==> src/rtl/uart_wb_slave.sv <==
// UART with a zero-wait-state 8-bit register port: 8N1 receiver and transmitter,
// BAUD_DIV clock cycles per bit, level interrupt on received data.
// Optional build macro UART_TX_IRQ_EN adds a tx_done status bit (bit 4),
// a tx_ie control bit (bit 1) and the matching interrupt term.
module uart_wb_slave #(
  parameter int unsigned BAUD_DIV = 434
) (
  input  logic       wb_clk_i,
  input  logic       rst_n_i,
  input  logic       wb_cyc_i,
  input  logic       wb_we_i,
  input  logic [1:0] wb_addr_i,
  input  logic [7:0] wb_datw_i,
  output logic [7:0] wb_datr_o,
  output logic       int_o,
  input  logic       rx_i,
  output logic       tx_o
);

  localparam logic [15:0] BIT_RELOAD  = 16'(BAUD_DIV - 1);
  localparam logic [15:0] HALF_RELOAD = 16'(BAUD_DIV / 2 - 1);

  typedef enum logic [1:0] {RX_IDLE, RX_START, RX_DATA, RX_STOP} rx_state_t;
  typedef enum logic [1:0] {TX_IDLE, TX_START, TX_DATA, TX_STOP} tx_state_t;

  // Bus decode: every edge with wb_cyc_i high is one complete access.
  logic rd_data, rd_status, wr_data, wr_ctrl;
  assign rd_data   = wb_cyc_i & ~wb_we_i & (wb_addr_i == 2'd0);
  assign rd_status = wb_cyc_i & ~wb_we_i & (wb_addr_i == 2'd1);
  assign wr_data   = wb_cyc_i &  wb_we_i & (wb_addr_i == 2'd0);
  assign wr_ctrl   = wb_cyc_i &  wb_we_i & (wb_addr_i == 2'd2);

  // Register state
  logic [7:0] rx_data;
  logic       rx_valid, overrun, frame_err, rx_ie;
  logic       tx_busy;
  logic       tx_done, tx_ie;

  // ---------------------------------------------------------------------------
  // RX input synchronizer plus one history flop for falling-edge detection
  // ---------------------------------------------------------------------------
  logic rx_meta, rx_sync, rx_prev;

  // Two-flop synchronizer; rx_prev holds the previous synchronized sample.
  always_ff @(posedge wb_clk_i or negedge rst_n_i) begin
    if (!rst_n_i) begin
      rx_meta <= 1'b1;
      rx_sync <= 1'b1;
      rx_prev <= 1'b1;
    end else begin
      rx_meta <= rx_i;
      rx_sync <= rx_meta;
      rx_prev <= rx_sync;
    end
  end

  // ---------------------------------------------------------------------------
  // RX FSM
  // ---------------------------------------------------------------------------
  rx_state_t   rx_state, rx_state_nx;
  logic [15:0] rx_cnt, rx_cnt_nx;
  logic [2:0]  rx_bits, rx_bits_nx;
  logic [7:0]  rx_shift, rx_shift_nx;
  logic        rx_done, rx_stop_ok;

  // RX state, bit counter and shift register.
  always_ff @(posedge wb_clk_i or negedge rst_n_i) begin
    if (!rst_n_i) begin
      rx_state <= RX_IDLE;
      rx_cnt   <= '0;
      rx_bits  <= '0;
      rx_shift <= '0;
    end else begin
      rx_state <= rx_state_nx;
      rx_cnt   <= rx_cnt_nx;
      rx_bits  <= rx_bits_nx;
      rx_shift <= rx_shift_nx;
    end
  end

  // RX next state: half-bit wait to the start-bit centre, then full bit periods.
  always_comb begin
    rx_state_nx = rx_state;
    rx_cnt_nx   = rx_cnt;
    rx_bits_nx  = rx_bits;
    rx_shift_nx = rx_shift;
    rx_done     = 1'b0;
    rx_stop_ok  = 1'b0;
    case (rx_state)
      RX_IDLE: begin
        if (rx_prev && !rx_sync) begin
          rx_state_nx = RX_START;
          rx_cnt_nx   = HALF_RELOAD;
        end
      end
      RX_START: begin
        if (rx_cnt != '0) begin
          rx_cnt_nx = rx_cnt - 16'd1;
        end else if (rx_sync) begin
          rx_state_nx = RX_IDLE;
        end else begin
          rx_state_nx = RX_DATA;
          rx_cnt_nx   = BIT_RELOAD;
          rx_bits_nx  = '0;
        end
      end
      RX_DATA: begin
        if (rx_cnt != '0) begin
          rx_cnt_nx = rx_cnt - 16'd1;
        end else begin
          rx_shift_nx = {rx_sync, rx_shift[7:1]};
          rx_cnt_nx   = BIT_RELOAD;
          if (rx_bits == 3'd7) rx_state_nx = RX_STOP;
          else                 rx_bits_nx  = rx_bits + 3'd1;
        end
      end
      RX_STOP: begin
        if (rx_cnt != '0) begin
          rx_cnt_nx = rx_cnt - 16'd1;
        end else begin
          rx_state_nx = RX_IDLE;
          rx_done     = 1'b1;
          rx_stop_ok  = rx_sync;
        end
      end
      default: rx_state_nx = RX_IDLE;
    endcase
  end

  // Receive status: a completing byte takes priority over a same-edge data read,
  // and that read counts as consuming the old byte, so no overrun is flagged.
  always_ff @(posedge wb_clk_i or negedge rst_n_i) begin
    if (!rst_n_i) begin
      rx_data   <= '0;
      rx_valid  <= 1'b0;
      overrun   <= 1'b0;
      frame_err <= 1'b0;
    end else begin
      if (rd_status) begin
        overrun   <= 1'b0;
        frame_err <= 1'b0;
      end
      if (rx_done && rx_stop_ok) begin
        rx_data  <= rx_shift;
        rx_valid <= 1'b1;
        if (rx_valid && !rd_data) overrun <= 1'b1;
      end else begin
        if (rx_done) frame_err <= 1'b1;
        if (rd_data) rx_valid  <= 1'b0;
      end
    end
  end

  // ---------------------------------------------------------------------------
  // TX FSM
  // ---------------------------------------------------------------------------
  tx_state_t   tx_state, tx_state_nx;
  logic [15:0] tx_cnt, tx_cnt_nx;
  logic [2:0]  tx_bits, tx_bits_nx;
  logic [7:0]  tx_shift, tx_shift_nx;
  logic        tx_line, tx_line_nx;
  logic        tx_end;

  assign tx_busy = (tx_state != TX_IDLE);
  assign tx_o    = tx_line;

  // TX state, counter, shift register and registered serial line.
  always_ff @(posedge wb_clk_i or negedge rst_n_i) begin
    if (!rst_n_i) begin
      tx_state <= TX_IDLE;
      tx_cnt   <= '0;
      tx_bits  <= '0;
      tx_shift <= '0;
      tx_line  <= 1'b1;
    end else begin
      tx_state <= tx_state_nx;
      tx_cnt   <= tx_cnt_nx;
      tx_bits  <= tx_bits_nx;
      tx_shift <= tx_shift_nx;
      tx_line  <= tx_line_nx;
    end
  end

  // TX next state: line value for each bit is loaded at the edge that starts it.
  always_comb begin
    tx_state_nx = tx_state;
    tx_cnt_nx   = tx_cnt;
    tx_bits_nx  = tx_bits;
    tx_shift_nx = tx_shift;
    tx_line_nx  = tx_line;
    tx_end      = 1'b0;
    case (tx_state)
      TX_IDLE: begin
        if (wr_data) begin
          tx_state_nx = TX_START;
          tx_cnt_nx   = BIT_RELOAD;
          tx_shift_nx = wb_datw_i;
          tx_bits_nx  = '0;
          tx_line_nx  = 1'b0;
        end
      end
      TX_START: begin
        if (tx_cnt != '0) begin
          tx_cnt_nx = tx_cnt - 16'd1;
        end else begin
          tx_state_nx = TX_DATA;
          tx_cnt_nx   = BIT_RELOAD;
          tx_line_nx  = tx_shift[0];
          tx_shift_nx = {1'b0, tx_shift[7:1]};
          tx_bits_nx  = '0;
        end
      end
      TX_DATA: begin
        if (tx_cnt != '0) begin
          tx_cnt_nx = tx_cnt - 16'd1;
        end else begin
          tx_cnt_nx = BIT_RELOAD;
          if (tx_bits == 3'd7) begin
            tx_state_nx = TX_STOP;
            tx_line_nx  = 1'b1;
          end else begin
            tx_line_nx  = tx_shift[0];
            tx_shift_nx = {1'b0, tx_shift[7:1]};
            tx_bits_nx  = tx_bits + 3'd1;
          end
        end
      end
      TX_STOP: begin
        if (tx_cnt != '0) begin
          tx_cnt_nx = tx_cnt - 16'd1;
        end else begin
          tx_state_nx = TX_IDLE;
          tx_end      = 1'b1;
        end
      end
      default: begin
        tx_state_nx = TX_IDLE;
        tx_line_nx  = 1'b1;
      end
    endcase
  end

  // ---------------------------------------------------------------------------
  // Control register and optional transmit-done interrupt
  // ---------------------------------------------------------------------------
  // Receive interrupt enable.
  always_ff @(posedge wb_clk_i or negedge rst_n_i) begin
    if (!rst_n_i)     rx_ie <= 1'b1;
    else if (wr_ctrl) rx_ie <= wb_datw_i[0];
  end

`ifdef UART_TX_IRQ_EN
  // tx_done: end of stop bit sets it (winning over a same-edge clear).
  always_ff @(posedge wb_clk_i or negedge rst_n_i) begin
    if (!rst_n_i) begin
      tx_done <= 1'b0;
      tx_ie   <= 1'b0;
    end else begin
      if (wr_data || rd_status) tx_done <= 1'b0;
      if (tx_end)               tx_done <= 1'b1;
      if (wr_ctrl)              tx_ie   <= wb_datw_i[1];
    end
  end
`else
  assign tx_done = 1'b0;
  assign tx_ie   = 1'b0;
`endif

  assign int_o = (rx_valid & rx_ie) | (tx_done & tx_ie);

  // Read mux, combinational from the address and current register state.
  always_comb begin
    wb_datr_o = '0;
    case (wb_addr_i)
      2'd0:    wb_datr_o = rx_data;
      2'd1:    wb_datr_o = {3'b000, tx_done, frame_err, overrun, tx_busy, rx_valid};
      2'd2:    wb_datr_o = {6'b000000, tx_ie, rx_ie};
      default: wb_datr_o = '0;
    endcase
  end

endmodule

==> config.mk <==
export PLATFORM = ihp-sg13g2
export DESIGN_NAME = uart_wb_slave
export DESIGN_NICKNAME = d
export VERILOG_FILES = /design/src/rtl/uart_wb_slave.sv
export SDC_FILE = /design/constraint.sdc
export NUM_CORES = 1
export LEC_CHECK = 0
export BUFFER_PORTS_ARGS = -buffer_cell sg13g2_buf_2
export CORE_UTILIZATION = 25
export CTS_CLUSTER_DIAMETER = 30
export DETAILED_ROUTE_END_ITERATION = 10
export GPL_TIMING_DRIVEN = 0
export PLACE_DENSITY_LB_ADDON = 0.12
export REMOVE_ABC_BUFFERS = 1
export SLEW_MARGIN = 20
export SYNTH_ARGS = -nofsm -noshare
export SYNTH_HDL_FRONTEND = slang
export SYNTH_SLANG_ARGS = --single-unit
==> constraint.sdc <==
create_clock -name wb_clk_i -period 2.5 [get_ports wb_clk_i]
set_input_delay 0.5 -clock wb_clk_i [delete_from_list [all_inputs] [get_ports wb_clk_i]]
set_output_delay 0.5 -clock wb_clk_i [all_outputs]
set_load 0.01 [all_outputs]
### Word level (Yosys, flattened, before mapping)

Cells that the tools add are included.

* output and inout port bits: 10
* logic and storage cells: 135
* flip-flop bits (word level): 74
* input bits: 15

* add/subtract/negate cells: 4
* equal/unequal tests: 26
* bitwise gates (word level): 9
* reduce and logical (&&, ||, !) cells: 23
* multiplexer cells: 56

Operator list (number)
* 16-bit two-way mux: 8
* 16-bit one-hot mux with 4 select lines: 1
* 16-bit one-hot mux with 3 select lines: 1
* 8-bit one-hot mux with 3 select lines: 2
* 8-bit two-way mux: 4
* 16-bit nonzero test: 2
* 16-bit by 1-bit subtractor with 16-bit output, second input constant: 2
* 2-bit inequality test, second input constant: 15
* 3-bit two-way mux: 8
* 2-bit two-way mux: 11
* 5-bit AND reduction: 4
* 1-bit two-way mux: 16
* 2-bit one-hot mux with 4 select lines: 2
* 2-bit == test, second input constant: 5
* 3-bit one-hot mux with 3 select lines: 1
* 1-bit AND: 7
* 3-bit by 1-bit adder with 3-bit output, second input constant: 2
* 2-bit by 1-bit == test with 1-bit output, second input constant: 3
* 3-bit == test, second input constant: 2
* 2-bit zero test: 3
* 3-bit one-hot mux with 2 select lines: 1
* 2-bit nonzero test: 3
* 2-bit AND reduction: 2
* 4-bit AND reduction: 1
* 8 further kinds: 12

### Longest topological paths before layout

* depth in word-level cells: 7
* gate-level depth with buffers: 8
* depth with buffers taken out: 5

### Least setup slack after synthesis

Ideal clock, no wire load.

* path kind: input-to-reg
* from: input wb_addr_i[1]
* to: register tx_cnt[12]
* path buffers: 2
* cell stages on the path: 7
* library setup time: 119 ps
* setup slack: 1017 ps
* arrival time: 1364 ps
* required time: 2381 ps
* path through: buf_1 -> nor2_1 -> a21oi_1 -> buf_1 -> a21oi_1 -> o21ai_1 -> a21o_1

* word-level cells in the longest chain between the ends: 4

Ends and longest elaborated chain
* from (decl): line 12 `input logic [1:0] wb_addr_i,`
* 2-bit zero test: line 30 `assign wr_data = wb_cyc_i & wb_we_i & (wb_addr_i == 2'd0);`
* 1-bit AND: line 30
* 2-bit inequality test (no line)
* 2-bit AND reduction (no line)
* to (signal assigned): line 177 `tx_cnt <= tx_cnt_nx;`
* to (decl): line 158 `logic [15:0] tx_cnt, tx_cnt_nx;`

Every way passes these cells.
A chain may end at the register's enable or synchronous reset.

### Worst setup path in the final report

* from: register rx_cnt[0]
* to: register overrun

* word-level cells in the longest chain between the ends: 5
* elaborated cells between the ends (all ways): 7
* classes of those cells: mux (5); reduce/logical (2)

Ends and longest elaborated chain
* from (decl): line 61 `logic [15:0] rx_cnt, rx_cnt_nx;`
* from (signal assigned): line 75 `rx_cnt <= rx_cnt_nx;`
* 16-bit nonzero test (*): line 118 `if (rx_cnt != '0) begin`
* 1-bit two-way mux: line 118
* 1-bit two-way mux: line 89 `case (rx_state)`
* 1-bit logical AND (*): line 143 `if (rx_done && rx_stop_ok) begin`
* 1-bit two-way mux (*): line 143
* to (signal assigned): line 136 `overrun <= 1'b0;`
* to (signal assigned): line 140 `overrun <= 1'b0;`
* to (signal assigned): line 146 `if (rx_valid && !rd_data) overrun <= 1'b1;`
* to (decl): line 35 `logic rx_valid, overrun, frame_err, rx_ie;`

Mark *: on every way between the ends. The rest lies on a longest branch, timed or not.

==> flow_summary.ini <==
[finish]
area_growth_pct = 14.8
n_antenna_cell = 0
drive_above_1_share_pct = 8.84
fill_cells = 1904
fin_nets = 509
layout_commonest_cell = dfrbpq_1
layout_common_cells = 74 x dfrbpq_1, 42 x o21ai_1, 39 x buf_1

[clock_network]
cts_setup_buffers = 0
htreeDepth = 4
numCtsBuffers = 17
cts_repair_resize_count = 0
cts_tree = built
cts.sinks = 74
cts_root_buf = buf_8
clk_pin_slew_ns = 0.03
holdBufCountCts = 0
cts_buffer_depth = 2
clk_latency_ns = 0.30

[drt]
vias_per_cell = 6.62
drt_iter0_markers = 116
first_pass_iters = 4
routed_wl_um = 14200
vias = 3296
wl_per_cell_um = 28.5
ant_nets = 0
route.detailed.drc = 0

[outcome]
outcome = complete, but fails checks
violations = max-fanout violations

[grt]
track_usage_pct = 4.85
grt_pass1_wl_um = 23000
antenna_found_initial = 0
grt_pass1_vias = 3480
grt_max_degree = 17
grt_overflow = 0

[pwr]
power-per-cell-area_nw_per_um2 = 485
fin_total_pwr_uw = 4040
peakVddDrop_mv = 9.76
clkPwrFrac_pct = 34.3
pwr-share-comb_pct = 15.5
switching_share_pct = 22.0
p_leak_uw = 1.29
power_frac_seq_pct = 50.1
internal_power_uw = 3150
switchingPower_uw = 888

[die]
die_height_um = 205
rows = 44
dieWidth_um = 205
dieArea_sq_um = 42200
tapCellCount = 0
core_sq_um = 28300
initial_utilization_pct = 25.7
io_pins = 25

[synthesis]
syn_avg_cell_area_sq_um = 16.6
synth_area_sq_um = 7260
synth_top_area_share_pct = 49.9
ys_seq_elements = 74
ys_types = 30
yosysSeqAreaShare_pct = 49.9
syn_inst = 438
yosysWarnings = 1
yosysTopAreaCell = dfrbpq_1
synthTopCellsByArea = dfrbpq_1 50%, mux2_1 8.5%, o21ai_1 5.2%

[setup_path]
worstPathMaxFanout = 8
crit_type = register to register
max_stage_delay_ns = 0.37
cp-end-kind = register
rr_worst_depth = 7
cp_slowest_cell = nand4_1
crit_required_ns = 2.68
crit_top_cell = buf_1
crit_path_cell_trace = or4_1 -> nor4_2 -> buf_1 -> nand4_1 -> buf_1 -> or3_1 -> a22oi_1
critPathLaunchType = register
worstPathArrival_ns = 2.18

[timing]
hold_violations = 0
finalSetupTns_ns = 0
fin_crit_ns = 2.00
slew_headroom_pct = 82.4
period_share_pct = 79.9
tightestPinTransition_ns = 0.441
drv_slew = 0
clock_skew_ns = 0.0100
setup_violations = 0
fmax_ghz = 0.501
rsz0062_at_grt = false
drv_fanout = 1

[min_path]
holdPathStages = 0
min_path_type = register to register

[placement]
dp_hpwl_um = 10700
place_congestion = 0.444
port_buffers = 24

[run]
drv_cap = 0
-- area by class of cell --
cell class                 count  area, sq um  area share [%]
timing repair buffer          63          501            6.01
multi-input combinational    314         3300            39.6
clock inverter                 6         32.7           0.392
inverter                      24          131            1.57
clock buffer                  17          749            8.99
sequential                    74         3630            43.5
-- cell families after synthesis --
logic type / Yosys count / share of synthesized area (%)
AO/OA/AOI/OAI: 106 / 14.6
XOR/XNOR: 5 / 0.999
buffers and inverters: 50 / 4.67
flip-flops: 74 / 49.9
multiplexers: 34 / 8.49
AND/OR/NAND/NOR: 169 / 21.3
-- worst paths after layout --
kind | start | to | slack [ns]
hold reg to reg | rx_meta | rx_sync | 0.19
setup / recovery | rx_cnt[0] | overrun | 0.50
min in group asynchronous | rst_n_i | rx_cnt[4] | 0.73
hold / removal | rx_meta | rx_sync | 0.19
max in group asynchronous | rst_n_i | rx_data[4] | 1.33
setup reg to reg | rx_cnt[0] | overrun | 0.50
-- routing by layer --
layer	global-route usage [%]	routed length, um	part of all wire (%)	up-vias
Metal1	-	-	-	1724
Metal4	0	153	1.1	0
Metal5	0	0	0	-
Metal3	7.83	6420	45	31
Metal2	12.0	7640	54	1541
-- through the flow --
stage          hold WS, ns  cell area [sq um]  utilization [%]  setup WS [ns]  cells
6_report             0.192               8340             29.5          0.503    498
5_1_grt              0.199               8340             29.5          0.281    498
4_1_cts              0.192               8340             29.5          0.429    498
3_5_place_dp         0.184               7560             26.7          0.393    475
3_3_place_gp         0.186               7270             25.7         -0.123    436
2_1_floorplan        0.184               7060                -          0.568    412
-- sequential cells by signal, summed over array words and instances (netlist names), 2 cells and up --
signal	cells
tx_cnt	16
tx_shift	8
rx_data	8
rx_state	2
tx_state	2
tx_bits	3
rx_cnt	16
rx_shift	8
rx_bits	3
-- critical path: cells and delay by family (launching register included) --
family	cells	cell delay [ns]
and+or+nand+nor	4	1.09
buffers and inverters	2	0.49
DFF	1	0.22
AOI/OAI and AO/OA	1	0.07
-- power groups by stage --
stage	logic [uW]	clock network [uW]	registers (uW)
floorplan	441	0	2020
global placement	570	0	2070
detailed placement	632	0	2040
CTS	635	1420	2030
global route	710	1480	2050
finish	628	1390	2030
-- synth_stat cells --
cell type   n
dfrbpq_1   74
o21ai_1    42
mux2_1     34
nand2_1    32
a21oi_1    31
nor2_1     28
inv_1      24
nand3_1    23
buf_1      21
a21o_1     18
nor3_1     14
a22oi_1    13
nand2b_1   12
and2_1     11
nor2b_1    11
nor4_1      9
nand4_1     7
nand3b_1    6
or4_1       5
buf_2       3
or2_1       3
xnor2_1     3
a221oi_1    2
and3_1      2
buf_4       2
nor4_2      2
or3_1       2
xor2_1      2
and4_1      1
nand2_2     1
Note: power is estimated with default switching activity, not from simulation.
